**src/rtl/fw_cmd_dispatch.sv**
```systemverilog
// ---------------------------------------------------------------------------
// fw_cmd_dispatch
//
// Purpose:
//   Decodes the firmware command word {device_id[31:28], op_code[27:24],
//   body[23:0]}. It holds the static-config and execute-config registers,
//   forwards array/data op codes to downstream engines and launches one of
//   NUM_TESTS test engines. A 32-bit status word records command activity,
//   test completion, watchdog timeout and execute errors.
//
// Ports:
//   fw_axi_clk, fw_rst   clock, asynchronous active-high reset
//   cmd_wdata/valid      command word and strobe
//   cmd_ready            always 1; commands are accepted every cycle
//   timeout_cycles       watchdog limit for a running test (0 = off)
//   test_done            per-test completion pulse
//   cfg_static_0/1       static configuration registers
//   execute_cfg          body of the last valid execute command
//   exec_start           one-hot start pulse to the selected test
//   exec_abort           abort pulse to all tests
//   fwd_valid/op/body    forwarded array/data command
//   rd_valid/rd_data     read response
//   busy                 a test is running
//   status               status word
//
// Optional feature (macro FW_CMD_DISPATCH_CMD_COUNT_EN):
//   When defined, a 16-bit counter of accepted commands addressed to this
//   instance is kept. NOOP returns {8'h00, count} on the read port, and
//   W_RST_FW clears the counter.
// ---------------------------------------------------------------------------
module fw_cmd_dispatch #(
    parameter logic [3:0] FIRMWARE_ID  = 4'h1,
    parameter int         NUM_TESTS    = 5,
    parameter int         TEST_NUM_LSB = 12,
    parameter int         TIMEOUT_W    = 20
) (
    input  logic                 fw_axi_clk,
    input  logic                 fw_rst,
    input  logic [31:0]          cmd_wdata,
    input  logic                 cmd_valid,
    output logic                 cmd_ready,
    input  logic [TIMEOUT_W-1:0] timeout_cycles,
    input  logic [NUM_TESTS-1:0] test_done,
    output logic [23:0]          cfg_static_0,
    output logic [23:0]          cfg_static_1,
    output logic [23:0]          execute_cfg,
    output logic [NUM_TESTS-1:0] exec_start,
    output logic                 exec_abort,
    output logic                 fwd_valid,
    output logic [3:0]           fwd_op,
    output logic [23:0]          fwd_body,
    output logic                 rd_valid,
    output logic [23:0]          rd_data,
    output logic                 busy,
    output logic [31:0]          status
);

    typedef enum logic {S_IDLE, S_RUN} state_t;

    state_t                 r_state, w_state_nxt;
    logic [23:0]            r_cfg0, w_cfg0_nxt;
    logic [23:0]            r_cfg1, w_cfg1_nxt;
    logic [23:0]            r_exe, w_exe_nxt;
    logic [NUM_TESTS-1:0]   r_start, w_start_nxt;
    logic                   r_abort, w_abort_nxt;
    logic                   r_fwd_valid, w_fwd_valid_nxt;
    logic [3:0]             r_fwd_op, w_fwd_op_nxt;
    logic [23:0]            r_fwd_body, w_fwd_body_nxt;
    logic                   r_rd_valid, w_rd_valid_nxt;
    logic [23:0]            r_rd_data, w_rd_data_nxt;
    logic [31:0]            r_status, w_status_nxt;
    logic [3:0]             r_active, w_active_nxt;
    logic [TIMEOUT_W-1:0]   r_wdog, w_wdog_nxt;
`ifdef FW_CMD_DISPATCH_CMD_COUNT_EN
    logic [15:0]            r_cnt, w_cnt_nxt;
`endif

    logic                   w_hit;
    logic [3:0]             w_op;
    logic [23:0]            w_body;
    logic [3:0]             w_tnum;
    logic                   w_t_ok;
    logic [NUM_TESTS-1:0]   w_start_vec;
    logic                   w_done_hit;
    logic                   w_to_hit;
    logic [TIMEOUT_W-1:0]   w_wdog_inc;

    assign cmd_ready    = 1'b1;
    assign cfg_static_0 = r_cfg0;
    assign cfg_static_1 = r_cfg1;
    assign execute_cfg  = r_exe;
    assign exec_start   = r_start;
    assign exec_abort   = r_abort;
    assign fwd_valid    = r_fwd_valid;
    assign fwd_op       = r_fwd_op;
    assign fwd_body     = r_fwd_body;
    assign rd_valid     = r_rd_valid;
    assign rd_data      = r_rd_data;
    assign busy         = (r_state == S_RUN);
    assign status       = r_status;

    assign w_hit  = cmd_valid && (cmd_wdata[31:28] == FIRMWARE_ID);
    assign w_op   = cmd_wdata[27:24];
    assign w_body = cmd_wdata[23:0];
    assign w_tnum = cmd_wdata[TEST_NUM_LSB +: 4];
    assign w_t_ok = (w_tnum != 4'd0) && ({28'd0, w_tnum} <= 32'(NUM_TESTS));

    // Watchdog value after the current RUN cycle; saturates at all-ones.
    // The timeout fires on the cycle this value reaches timeout_cycles, so
    // busy stays high for exactly timeout_cycles cycles.
    assign w_wdog_inc = (&r_wdog) ? r_wdog : r_wdog + 1'b1;

    always_comb begin
        w_start_vec = '0;
        w_done_hit  = 1'b0;
        for (int k = 0; k < NUM_TESTS; k++) begin
            w_start_vec[k] = (w_tnum == 4'(k + 1));
            if ((r_active == 4'(k)) && test_done[k])
                w_done_hit = 1'b1;
        end
        w_done_hit = w_done_hit && (r_state == S_RUN);
    end

    // Done on the active test wins over a simultaneous timeout.
    assign w_to_hit = (r_state == S_RUN) && !w_done_hit &&
                      (timeout_cycles != '0) && (w_wdog_inc == timeout_cycles);

    always_comb begin
        w_state_nxt     = r_state;
        w_cfg0_nxt      = r_cfg0;
        w_cfg1_nxt      = r_cfg1;
        w_exe_nxt       = r_exe;
        w_start_nxt     = '0;
        w_abort_nxt     = 1'b0;
        w_fwd_valid_nxt = 1'b0;
        w_fwd_op_nxt    = r_fwd_op;
        w_fwd_body_nxt  = r_fwd_body;
        w_rd_valid_nxt  = 1'b0;
        w_rd_data_nxt   = r_rd_data;
        w_status_nxt    = r_status;
        w_active_nxt    = r_active;
        w_wdog_nxt      = r_wdog;
`ifdef FW_CMD_DISPATCH_CMD_COUNT_EN
        w_cnt_nxt       = r_cnt;
`endif

        // Test completion and watchdog are resolved first so that a command
        // in the same cycle (status clear, firmware reset) overrides them.
        if (r_state == S_RUN) begin
            w_wdog_nxt = w_wdog_inc;
            if (w_done_hit) begin
                w_status_nxt[5'd14 + {1'b0, r_active}] = 1'b1;
                w_state_nxt = S_IDLE;
            end else if (w_to_hit) begin
                w_status_nxt[30] = 1'b1;
                w_abort_nxt      = 1'b1;
                w_state_nxt      = S_IDLE;
            end
        end

        if (w_hit) begin
`ifdef FW_CMD_DISPATCH_CMD_COUNT_EN
            w_cnt_nxt = r_cnt + 16'd1;
`endif
            case (w_op)
                4'h0: begin
`ifdef FW_CMD_DISPATCH_CMD_COUNT_EN
                    // Reports the count of commands accepted before this NOOP.
                    w_rd_valid_nxt = 1'b1;
                    w_rd_data_nxt  = {8'h00, r_cnt};
`endif
                end
                4'h1: begin
                    w_cfg0_nxt   = '0;
                    w_cfg1_nxt   = '0;
                    w_exe_nxt    = '0;
                    w_status_nxt = 32'h0000_0001;
`ifdef FW_CMD_DISPATCH_CMD_COUNT_EN
                    w_cnt_nxt    = '0;
`endif
                    if (r_state == S_RUN) begin
                        w_abort_nxt = 1'b1;
                        w_state_nxt = S_IDLE;
                    end
                end
                4'h2: begin
                    w_cfg0_nxt      = w_body;
                    w_status_nxt[1] = 1'b1;
                end
                4'h3: begin
                    w_rd_valid_nxt  = 1'b1;
                    w_rd_data_nxt   = r_cfg0;
                    w_status_nxt[2] = 1'b1;
                end
                4'h4: begin
                    w_cfg1_nxt      = w_body;
                    w_status_nxt[3] = 1'b1;
                end
                4'h5: begin
                    w_rd_valid_nxt  = 1'b1;
                    w_rd_data_nxt   = r_cfg1;
                    w_status_nxt[4] = 1'b1;
                end
                4'hE: begin
                    w_status_nxt = '0;
                end
                4'hF: begin
                    if (!w_t_ok || (r_state == S_RUN)) begin
                        w_status_nxt[31] = 1'b1;
                    end else begin
                        w_exe_nxt        = w_body;
                        w_start_nxt      = w_start_vec;
                        w_status_nxt[13] = 1'b1;
                        w_state_nxt      = S_RUN;
                        w_active_nxt     = w_tnum - 4'd1;
                        w_wdog_nxt       = '0;
                    end
                end
                default: begin
                    // 0x6..0xD: array/data ops, forwarded without handshake.
                    w_fwd_valid_nxt         = 1'b1;
                    w_fwd_op_nxt            = w_op;
                    w_fwd_body_nxt          = w_body;
                    w_status_nxt[w_op - 4'd1] = 1'b1;
                end
            endcase
        end
    end

    always_ff @(posedge fw_axi_clk or posedge fw_rst) begin
        if (fw_rst) begin
            r_state     <= S_IDLE;
            r_cfg0      <= '0;
            r_cfg1      <= '0;
            r_exe       <= '0;
            r_start     <= '0;
            r_abort     <= 1'b0;
            r_fwd_valid <= 1'b0;
            r_fwd_op    <= '0;
            r_fwd_body  <= '0;
            r_rd_valid  <= 1'b0;
            r_rd_data   <= '0;
            r_status    <= '0;
            r_active    <= '0;
            r_wdog      <= '0;
`ifdef FW_CMD_DISPATCH_CMD_COUNT_EN
            r_cnt       <= '0;
`endif
        end else begin
            r_state     <= w_state_nxt;
            r_cfg0      <= w_cfg0_nxt;
            r_cfg1      <= w_cfg1_nxt;
            r_exe       <= w_exe_nxt;
            r_start     <= w_start_nxt;
            r_abort     <= w_abort_nxt;
            r_fwd_valid <= w_fwd_valid_nxt;
            r_fwd_op    <= w_fwd_op_nxt;
            r_fwd_body  <= w_fwd_body_nxt;
            r_rd_valid  <= w_rd_valid_nxt;
            r_rd_data   <= w_rd_data_nxt;
            r_status    <= w_status_nxt;
            r_active    <= w_active_nxt;
            r_wdog      <= w_wdog_nxt;
`ifdef FW_CMD_DISPATCH_CMD_COUNT_EN
            r_cnt       <= w_cnt_nxt;
`endif
        end
    end

endmodule

```
**config.mk**
```make
export PLATFORM = asap7
export DESIGN_NAME = fw_cmd_dispatch
export DESIGN_NICKNAME = d
export VERILOG_FILES = /design/src/rtl/fw_cmd_dispatch.sv
export SDC_FILE = /design/constraint.sdc
export NUM_CORES = 1
export LEC_CHECK = 0
export BUFFER_PORTS_ARGS = -buffer_cell BUFx2_ASAP7_75t_R
export CAP_MARGIN = 15
export CORE_MARGIN = 1.5
export CORE_UTILIZATION = 56
export CORNER = BC
export DETAILED_ROUTE_END_ITERATION = 10
export GPL_ROUTABILITY_DRIVEN = 0
export GPL_TIMING_DRIVEN = 1
export PLACE_DENSITY = 0.86
export SLEW_MARGIN = 20
export SYNTH_ARGS = -nofsm -noshare
export SYNTH_HDL_FRONTEND = slang
export SYNTH_SLANG_ARGS = --single-unit
```
**constraint.sdc**
```tcl
# times in ps, capacitances in fF
create_clock -name fw_axi_clk -period 520 [get_ports fw_axi_clk]
set_clock_uncertainty 10 [all_clocks]
set_input_delay 104 -clock fw_axi_clk [delete_from_list [all_inputs] [get_ports fw_axi_clk]]
set_output_delay 104 -clock fw_axi_clk [all_outputs]
set_load 3 [all_outputs]
```
==> results of run 1 <==
==> cells in the final DEF, fill, tap and decap left out, drive strengths merged, types with 14 or more instances in the layout <==
cell       synthesis  routed
BUF               59     250
DFFASRHQN        189     189
AOI21             14      14
OAI21             14      14
OR4               24      24
NOR2              38      38
INV              196     203
OA211             14      14
TIEHI              1     190
OA21              59      59
AO22              49      49
OR3               52      52
AO21              88      88
AND2              17      17
XNOR2             15      15
AND3              52      52
NAND2             19      19
==> final cells by class <==
type,count,share of cell area (%)
Tap cell,114,1.98
Clock buffer,18,2.14
Clock inverter,14,1.82
Multi-Input combinational cell,511,31.3
Timing Repair Buffer,232,10.2
Tie cell,190,4.94
Sequential cell,189,42.6
Inverter,196,5.11
==> per-stage QoR <==
| stage | utilization [%] | setup slack [ps] | instances | area, sq um | hold WS, ps |
|---|---|---|---|---|---|
| final | 70.1 | 161 | 1464 | 168 | 29.5 |
| after global placement | 67.3 | 131 | 1432 | 162 | 29.0 |
| after detailed placement | 67.3 | 129 | 1432 | 162 | 29.1 |
| after floorplan | - | 49.2 | 1145 | 146 | 27.5 |
| after global routing | 70.1 | 153 | 1464 | 168 | 30.3 |
| after CTS | 70.1 | 165 | 1464 | 168 | 29.6 |
==> worst reg2reg max path: cells and delay by family, from the launching register on <==
family,cells,stage delay (ps)
simple gates,5,209
compound gates,2,49
xor+xnor,1,24
flops,1,64
==> kinds of logic after synthesis <==
logic type / count (synthesis)
simple gates: 228
compound gates: 261
xor+xnor: 22
buf+inv: 255
other cells: 1
flops: 189
==> where the power goes <==
part           internal (mW)  switching [mW]  total [mW]
Sequential             0.464          0.0367       0.501
Clock                  0.221           0.242       0.463
Combinational          0.154           0.180       0.334
==> how the worst min path moves through the flow <==
stage,start,end,slack [ps],depth (start not counted)
finish,cfg_static_0[12],cfg_static_0[12],30,1
detailed placement,cfg_static_0[12],cfg_static_0[12],29,1
global route,cfg_static_0[12],cfg_static_0[12],30,1
global placement,cfg_static_0[13],cfg_static_0[13],29,1
floorplan,cfg_static_0[15],cfg_static_0[15],27,1
CTS,cfg_static_0[12],cfg_static_0[12],30,1
==> flip-flops by register name (all words and copies together), names as in the netlist <==
| signal | cells |
|---|---|
| status | 32 |
| cfg_static_0 | 24 |
| cfg_static_1 | 24 |
| execute_cfg | 24 |
| fwd_body | 24 |
| rd_data | 24 |
| r_wdog | 20 |
| exec_start | 5 |
| fwd_op | 4 |
| r_active | 4 |
| busy | 1 |
| exec_abort | 1 |
| fwd_valid | 1 |
| rd_valid | 1 |
==> metal layers <==
layer / routed length [um] / vias up
M1: - / 3736
M2: 1090 / 5690
M3: 1630 / 984
M4: 500 / 172
M5: 153 / 0
M6: 0 / 0
M7: 0 / -
==> impl_results.html, run 1 <==
<table>
<tr><th>Metric</th><th>Value</th></tr>
<tr><th colspan="2">Outcome</th></tr>
<tr><td>Result of the run</td><td>complete, no violations</td></tr>
<tr><th colspan="2">CTS</th></tr>
<tr><td>Number of buffers added to fix hold violations after cts</td><td>0</td></tr>
<tr><td>Clock buffer count from CTS</td><td>17</td></tr>
<tr><td>Clock tree sinks</td><td>between 150 and 200</td></tr>
<tr><td>Maximum count of clock buffers along a single path</td><td>2</td></tr>
<tr><td>Clock transition time at the flip-flop clock pins of the worst setup and hold paths</td><td>16 ps</td></tr>
<tr><td>Postcts setup bufs</td><td>0</td></tr>
<tr><td>Clock tree root driver cell</td><td>BUFx4</td></tr>
<tr><td>Gates resized, CTS repair</td><td>0</td></tr>
<tr><td>Clock tree from TritonCTS</td><td>done</td></tr>
<tr><td>H-Tree Level Count</td><td>4</td></tr>
<tr><td>Later-pin clock latency in the skew report</td><td>65 ps</td></tr>
<tr><th colspan="2">Setup path</th></tr>
<tr><td>Slowest cell delay on critical path</td><td>64 ps</td></tr>
<tr><td>Largest fanout on the critical path</td><td>16</td></tr>
<tr><td>Critical setup path kind</td><td>register to register</td></tr>
<tr><td>Slowest library cell on the worst path</td><td>DFFASRHQNx1</td></tr>
<tr><td>CP top delay family</td><td>simple AND/OR/NAND/NOR gates</td></tr>
<tr><td>Cell seen most often among critical-path stages</td><td>OR4x1</td></tr>
<tr><td>Combined buffer and inverter count along the critical path</td><td>0</td></tr>
<tr><td>Number of cell instances on the worst register-to-register path</td><td>8</td></tr>
<tr><td>Cell chain of the critical path</td><td>OR3x1, NOR2x2, NAND2x1, OA21x2, XNOR2x2, OR4x1, OR4x1, AO21x2</td></tr>
<tr><td>Critical Path End Type</td><td>register</td></tr>
<tr><td>Crit. Startpoint</td><td>r_wdog[0]</td></tr>
<tr><td>Cell depth of the worst setup path</td><td>8</td></tr>
<tr><td>Register-to-register path setup slack</td><td>161 ps</td></tr>
<tr><td>Startpoint Class</td><td>register</td></tr>
<tr><td>CP Capture Point</td><td>busy</td></tr>
<tr><td>Start of the worst register-to-register path</td><td>r_wdog[0]</td></tr>
<tr><td>Worst flop-to-flop path endpoint</td><td>busy</td></tr>
<tr><td>Required time worst endpoint</td><td>572 ps</td></tr>
<tr><td>WP data arrival</td><td>410 ps</td></tr>
<tr><th colspan="2">Yosys</th></tr>
<tr><td>Simple-gate portion of the synthesized area</td><td>15.2%</td></tr>
<tr><td>Post-synthesis instance total</td><td>~960</td></tr>
<tr><td>Proportion of synthesized chip area in sequential cells</td><td>52.2%</td></tr>
<tr><td>Most frequent cell after synthesis</td><td>INVx1</td></tr>
<tr><td>Most used flip-flop cell after synthesis</td><td>DFFASRHQNx1</td></tr>
<tr><td>Post-synthesis cell area</td><td>137 sq um</td></tr>
<tr><td>Area contributors post-synth</td><td>DFFASRHQNx1 52%, INVx1 6.2%, AO21x1 5.5%</td></tr>
<tr><td>Post-synth top area share</td><td>52.2%</td></tr>
<tr><td>Compound-Gate Fraction of Synth Area</td><td>20.5%</td></tr>
<tr><td>Number of synthesized register bits</td><td>approximately 190</td></tr>
<tr><td>Most area-hungry cell type in the Yosys netlist</td><td>DFFASRHQNx1</td></tr>
<tr><td>Post-synthesis async set-or-reset flop share</td><td>100%</td></tr>
<tr><td>Dominant combinational cell family by area after synthesis</td><td>compound AO/OA/AOI/OAI gates</td></tr>
<tr><td>Most common library cells after synthesis</td><td>196 x INVx1, 189 x DFFASRHQNx1, 87 x AO21x1</td></tr>
<tr><td>Xor and xnor fraction of the mapped netlist area</td><td>2.57%</td></tr>
<tr><td>Distinct cells, synth</td><td>33</td></tr>
<tr><td>Yosys warning total</td><td>1</td></tr>
<tr><td>Mapped Avg Cell Area</td><td>0.144 sq um</td></tr>
<tr><td>Post-synthesis adder-cell area fraction</td><td>0%</td></tr>
<tr><th colspan="2">Cells and area</th></tr>
<tr><td>Area of the multi-input gates</td><td>52.6 sq um</td></tr>
<tr><td>Number of nets in the finished design</td><td>1397</td></tr>
<tr><td>Layout cell share with drive strength beyond 1</td><td>29.0%</td></tr>
<tr><td>Area growth from synthesis to layout</td><td>22.5%</td></tr>
<tr><td>Layout filler cell count</td><td>roughly 1200</td></tr>
<tr><td>Sequential cell area</td><td>71.6 sq um</td></tr>
<tr><td>Count of inserted antenna diode cells</td><td>0</td></tr>
<tr><th colspan="2">STA</th></tr>
<tr><td>Final hold vios</td><td>0</td></tr>
<tr><td>Max-slew headroom at the worst pin</td><td>23.3%</td></tr>
<tr><td>Highest Clock Rate</td><td>2790 MHz</td></tr>
<tr><td>Period utilization</td><td>69.0%</td></tr>
<tr><td>Setup Viol. Count Final</td><td>0</td></tr>
<tr><td>Min Tclk post-route</td><td>359 ps</td></tr>
<tr><td>Pin slew with the least headroom to its limit</td><td>245 ps</td></tr>
<tr><td>Setup TNS</td><td>0 ps</td></tr>
<tr><td>Setup repair after global routing missed its margin</td><td>no</td></tr>
<tr><td>Final-report max-slew violation count</td><td>0</td></tr>
<tr><th colspan="2">Global routing</th></tr>
<tr><td>Total global routing track utilization</td><td>11.5%</td></tr>
<tr><td>M4 Resource Use GR</td><td>4.29%</td></tr>
<tr><td>Via count of the first global-routing pass</td><td>around 9500</td></tr>
<tr><td>Fraction of M3 tracks used by global routing</td><td>23.3%</td></tr>
<tr><td>Grt total ovfl</td><td>0</td></tr>
<tr><td>Maximum number of pins on one net before global-route repair</td><td>103</td></tr>
<tr><td>Wire length of the first global-routing pass</td><td>5.11 mm</td></tr>
<tr><td>M2 Use GR</td><td>between 20% and 30%</td></tr>
<tr><td>Busiest layer in global routing</td><td>M2</td></tr>
<tr><th colspan="2">Hold path</th></tr>
<tr><td>Hold Path Class</td><td>register to register</td></tr>
<tr><th colspan="2">Die</th></tr>
<tr><td>Boundary pin count</td><td>226</td></tr>
<tr><td>Width of the chip</td><td>18.7 um</td></tr>
<tr><td>Total die area</td><td>348 sq um</td></tr>
<tr><td>Effective utilization at floorplan</td><td>57.2%</td></tr>
<tr><td>Row Count</td><td>57</td></tr>
<tr><td>Die height</td><td>roughly 19 um</td></tr>
<tr><td>Area inside the core boundary</td><td>between 200 and 250 sq um</td></tr>
<tr><th colspan="2">Detailed routing</th></tr>
<tr><td>Via count normalized by instance count</td><td>~7.2</td></tr>
<tr><td>Number of antenna-violating nets in the routed design</td><td>0</td></tr>
<tr><td>Total iterations of the first detailed-routing run</td><td>5</td></tr>
<tr><td>DRC errors left</td><td>0</td></tr>
<tr><td>Initial detailed-routing violation count</td><td>244</td></tr>
<tr><td>Per-cell routed wire length</td><td>2.30 um</td></tr>
<tr><td>Count of vias placed by the detailed router</td><td>10582</td></tr>
<tr><td>Final wirelength</td><td>3.37 mm</td></tr>
<tr><th colspan="2">Flow run</th></tr>
<tr><td>Max capacitance violation total</td><td>0</td></tr>
<tr><th colspan="2">Pwr</th></tr>
<tr><td>Power density normalized to cell area</td><td>7710 mW/mm^2</td></tr>
<tr><td>Design Power</td><td>1.30 mW</td></tr>
<tr><td>Worst voltage drop across the vdd grid</td><td>3.38 mV</td></tr>
<tr><td>Static Leakage</td><td>~82 nW</td></tr>
<tr><th colspan="2">Placed design</th></tr>
<tr><td>Placed wire-length estimate after detailed placement</td><td>2.45 mm</td></tr>
<tr><td>Count of buffers from port buffering</td><td>roughly 220</td></tr>
</table>
Power figures use the tool's default switching activity.
==> run 2, diff against run 1 <==
--- a/config.mk
+++ b/config.mk
@@ -5,15 +5,16 @@
 export SDC_FILE = /design/constraint.sdc
 export NUM_CORES = 1
 export LEC_CHECK = 0
+export ABC_AREA = 1
 export BUFFER_PORTS_ARGS = -buffer_cell BUFx2_ASAP7_75t_R
 export CAP_MARGIN = 15
 export CORE_MARGIN = 1.5
-export CORE_UTILIZATION = 56
+export CORE_UTILIZATION = 51
 export CORNER = BC
 export DETAILED_ROUTE_END_ITERATION = 10
 export GPL_ROUTABILITY_DRIVEN = 0
 export GPL_TIMING_DRIVEN = 1
-export PLACE_DENSITY = 0.86
+export PLACE_DENSITY = 0.83
 export SLEW_MARGIN = 20
 export SYNTH_ARGS = -nofsm -noshare
 export SYNTH_HDL_FRONTEND = slang
==> constraint.sdc (replaced) <==
# times in ps, capacitances in fF
create_clock -name fw_axi_clk -period 285 [get_ports fw_axi_clk]
set_clock_uncertainty 10 [all_clocks]
set_input_delay 57 -clock fw_axi_clk [delete_from_list [all_inputs] [get_ports fw_axi_clk]]
set_output_delay 57 -clock fw_axi_clk [all_outputs]
set_load 3 [all_outputs]
==> run 2 against run 1 <==
- critical endpoint is now exec_abort
- largest cell class unchanged
- sequential cell count stayed put
- fmax is 29% higher
- count of clock-buffer cells in the layout stayed put
==> impl_results.html, run 2 <==
<table>
<tr><th>Metric</th><th>Value</th></tr>
<tr><th colspan="2">Outcome</th></tr>
<tr><td>Result of the run</td><td>complete, no violations</td></tr>
<tr><th colspan="2">Detailed routing</th></tr>
<tr><td>Count of vias placed by the detailed router</td><td>10862</td></tr>
<tr><td>Number of antenna-violating nets in the routed design</td><td>0</td></tr>
<tr><td>Via count normalized by instance count</td><td>6.77</td></tr>
<tr><td>DRC errors left</td><td>0</td></tr>
<tr><td>Final wirelength</td><td>3.50 mm</td></tr>
<tr><td>Initial detailed-routing violation count</td><td>272</td></tr>
<tr><td>Total iterations of the first detailed-routing run</td><td>4</td></tr>
<tr><td>Per-cell routed wire length</td><td>~2.2 um</td></tr>
<tr><th colspan="2">Setup path</th></tr>
<tr><td>Critical setup path kind</td><td>register to register</td></tr>
<tr><td>Startpoint Class</td><td>register</td></tr>
<tr><td>CP top delay family</td><td>simple AND/OR/NAND/NOR gates</td></tr>
<tr><td>Largest fanout on the critical path</td><td>7</td></tr>
<tr><td>Cell seen most often among critical-path stages</td><td>NAND2x1</td></tr>
<tr><td>Cell chain of the critical path</td><td>NOR2x1, NAND2x1, BUFx3, NOR2x2, NAND3x2, BUFx3, OAI21x1, NAND2x1, NAND2x1, NOR2x1, NAND2x1, NOR2x1, NAND2x1, OAI21x1, AND2x4</td></tr>
<tr><td>Critical Path End Type</td><td>register</td></tr>
<tr><td>Slowest library cell on the worst path</td><td>DFFASRHQNx1</td></tr>
<tr><td>Slowest cell delay on critical path</td><td>47 ps</td></tr>
<tr><td>Combined buffer and inverter count along the critical path</td><td>2</td></tr>
<tr><td>WP data arrival</td><td>319 ps</td></tr>
<tr><td>Required time worst endpoint</td><td>about 330 ps</td></tr>
<tr><th colspan="2">Cells and area</th></tr>
<tr><td>Area of the multi-input gates</td><td>55.2 sq um</td></tr>
<tr><td>Most frequent cells in the layout</td><td>249 x BUFx2, 222 x INVx1, 190 x TIEHIx1</td></tr>
<tr><td>Number of nets in the finished design</td><td>1530</td></tr>
<tr><td>Leading cell type in the layout, fill and taps excluded</td><td>BUFx2</td></tr>
<tr><td>Area growth from synthesis to layout</td><td>26.8%</td></tr>
<tr><td>Layout filler cell count</td><td>1356</td></tr>
<tr><td>Non-filler instance count after layout</td><td>1605</td></tr>
<tr><td>Count of inserted antenna diode cells</td><td>0</td></tr>
<tr><td>Max FFs per register</td><td>32</td></tr>
<tr><td>Final non-filler cell area</td><td>approximately 180 sq um</td></tr>
<tr><td>Layout cell share with drive strength beyond 1</td><td>a little under a third</td></tr>
<tr><td>Utilization after layout</td><td>between 60 and 70%</td></tr>
<tr><td>Sequential cell area</td><td>71.6 sq um</td></tr>
<tr><th colspan="2">Yosys</th></tr>
<tr><td>Most frequent cell after synthesis</td><td>INVx1</td></tr>
<tr><td>Post-synthesis adder-cell area fraction</td><td>0%</td></tr>
<tr><td>Dominant combinational cell family by area after synthesis</td><td>compound AO/OA/AOI/OAI gates</td></tr>
<tr><td>Number of synthesized register bits</td><td>189</td></tr>
<tr><td>Post-synth top area share</td><td>51.0%</td></tr>
<tr><td>Distinct cells, synth</td><td>35</td></tr>
<tr><td>Post-synthesis async set-or-reset flop share</td><td>100%</td></tr>
<tr><td>Most area-hungry cell type in the Yosys netlist</td><td>DFFASRHQNx1</td></tr>
<tr><td>Post-synthesis cell area</td><td>140 sq um</td></tr>
<tr><td>Post-synthesis instance total</td><td>1012</td></tr>
<tr><td>Compound-Gate Fraction of Synth Area</td><td>20.2%</td></tr>
<tr><td>Simple-gate portion of the synthesized area</td><td>17.7%</td></tr>
<tr><td>Area contributors post-synth</td><td>DFFASRHQNx1 51%, AO21x1 8.9%, INVx1 6.9%</td></tr>
<tr><td>Xor and xnor fraction of the mapped netlist area</td><td>roughly 1.4%</td></tr>
<tr><td>Yosys warning total</td><td>1</td></tr>
<tr><td>Most common library cells after synthesis</td><td>223 x INVx1, 189 x DFFASRHQNx1, 143 x AO21x1</td></tr>
<tr><td>Proportion of synthesized chip area in sequential cells</td><td>between 50% and 60%</td></tr>
<tr><td>Most used flip-flop cell after synthesis</td><td>DFFASRHQNx1</td></tr>
<tr><td>Mapped Avg Cell Area</td><td>0.139 sq um</td></tr>
<tr><th colspan="2">STA</th></tr>
<tr><td>Max-slew headroom at the worst pin</td><td>47.5%</td></tr>
<tr><td>Final-report max-slew violation count</td><td>0</td></tr>
<tr><td>Pin slew with the least headroom to its limit</td><td>168 ps</td></tr>
<tr><td>Period utilization</td><td>97.7%</td></tr>
<tr><td>Min Tclk post-route</td><td>279 ps</td></tr>
<tr><td>Least setup slack across all paths after layout</td><td>between 6 and 7 ps</td></tr>
<tr><td>Highest Clock Rate</td><td>3590 MHz</td></tr>
<tr><td>Final hold vios</td><td>0</td></tr>
<tr><td>Setup Viol. Count Final</td><td>0</td></tr>
<tr><th colspan="2">Pwr</th></tr>
<tr><td>Design Power</td><td>3.13 mW</td></tr>
<tr><td>Power density normalized to cell area</td><td>17600 mW/mm^2</td></tr>
<tr><td>Static Leakage</td><td>92.0 nW</td></tr>
<tr><td>Worst voltage drop across the vdd grid</td><td>7.97 mV</td></tr>
<tr><th colspan="2">CTS</th></tr>
<tr><td>Clock tree from TritonCTS</td><td>done</td></tr>
<tr><td>Clock buffer count from CTS</td><td>17</td></tr>
<tr><td>Maximum count of clock buffers along a single path</td><td>2</td></tr>
<tr><td>H-Tree Level Count</td><td>4</td></tr>
<tr><td>Clock tree root driver cell</td><td>BUFx4</td></tr>
<tr><td>Later-pin clock latency in the skew report</td><td>65 ps</td></tr>
<tr><td>Clock transition time at the flip-flop clock pins of the worst setup and hold paths</td><td>14 ps</td></tr>
<tr><td>Clock tree sinks</td><td>189</td></tr>
<tr><th colspan="2">Die</th></tr>
<tr><td>Area inside the core boundary</td><td>273 sq um</td></tr>
<tr><td>Boundary pin count</td><td>roughly 230</td></tr>
<tr><td>Die height</td><td>roughly 20 um</td></tr>
<tr><td>Row Count</td><td>61</td></tr>
<tr><td>Width of the chip</td><td>between 15 and 20 um</td></tr>
<tr><td>Total die area</td><td>384 sq um</td></tr>
<tr><td>Effective utilization at floorplan</td><td>51.4%</td></tr>
<tr><th colspan="2">Global routing</th></tr>
<tr><td>Maximum number of pins on one net before global-route repair</td><td>60</td></tr>
<tr><td>Grt total ovfl</td><td>0</td></tr>
<tr><td>Via count of the first global-routing pass</td><td>9859</td></tr>
<tr><td>Total global routing track utilization</td><td>10.9%</td></tr>
<tr><td>Wire length of the first global-routing pass</td><td>5.39 mm</td></tr>
<tr><th colspan="2">Placed design</th></tr>
<tr><td>Placed wire-length estimate after detailed placement</td><td>2.67 mm</td></tr>
<tr><td>Placed cells</td><td>~1500</td></tr>
<tr><td>Worst-case setup slack after placement</td><td>0.340 ps</td></tr>
<tr><td>Count of buffers from port buffering</td><td>224</td></tr>
<tr><td>Standard cell area after detailed placement</td><td>169 sq um</td></tr>
<tr><th colspan="2">Hold path</th></tr>
<tr><td>Hold Path Class</td><td>primary input to async pin</td></tr>
<tr><th colspan="2">Flow run</th></tr>
<tr><td>Max capacitance violation total</td><td>0</td></tr>
</table>
## run 2: timing repair
item / CTS / global route
setup buffers: 1 / 5
gates resized for setup: 0 / 3
endpoints found under the hold margin: 83 / 7
hold buffers: 23 / 1
setup endpoints to repair: 2 / 2
pin swaps: 0 / 6
## run 2: worst paths after layout
kind                            startpoint  cells past startpoint  slack (ps)         endpoint
setup / recovery                 r_wdog[8]                     15           6       exec_abort
min in group fw_axi_clk      cmd_wdata[24]                      2           5        status[2]
max in group asynchronous           fw_rst                      4         142   execute_cfg[2]
hold / removal                      fw_rst                      3           4       status[27]
hold reg to reg            execute_cfg[13]                      1          28  execute_cfg[13]
setup reg to reg                 r_wdog[8]                     15           6       exec_abort
## run 2: worst register-to-register path: cells and delay by family (launching register included)
kind	cells	stage delay (ps)
simple gates	11	134
flops	1	46
buf+inv	2	39
compound gates	2	37
## run 2: per-stage QoR
| stage | hold slack, ps | setup TNS [ps] |
|---|---|---|
| floorplan | 26.4 | -4.36 |
| finish | 4.38 | 0 |
| CTS | 1.60 | 0 |
| global route | 0.789 | -1.47 |
| detailed placement | 28.3 | 0 |
| global placement | 28.0 | 0 |
## run 2: final cells by class
cell class	instances	area share, %
multi-input cells	549	31.0
flip-flops and latches	189	40.2
clock buffers	18	1.93
inverters	224	5.53
repair buffers	299	12.9
clock inverters	14	1.74
well taps	122	2.00
tie cells	190	4.67
## run 2: per-layer routing
layer	vias to the layer above	wire length (um)	track usage, %
M1	3913	-	-
M2	5826	1130	25.0
M3	973	1730	22.6
M4	150	517	3.44
M5	0	123	2.59
M6	0	0	0
M7	-	0	0
## run 2: cells by family (layout without fill, tap and decap cells)
logic type | after synthesis | after routing
compound gates | 275 | 275
other cells | 1 | 190
xor+xnor | 12 | 12
flops | 189 | 189
buf+inv | 273 | 555
simple gates | 262 | 262
## run 2: report_power, final
part	total, mW	internal [mW]	leakage (nW)	switching [mW]
clock	0.822	0.384	4.66	0.438
combinational	1.27	0.560	66.1	0.708
sequential	1.04	0.960	21.3	0.0846
total	3.13	1.90	92.0	1.23
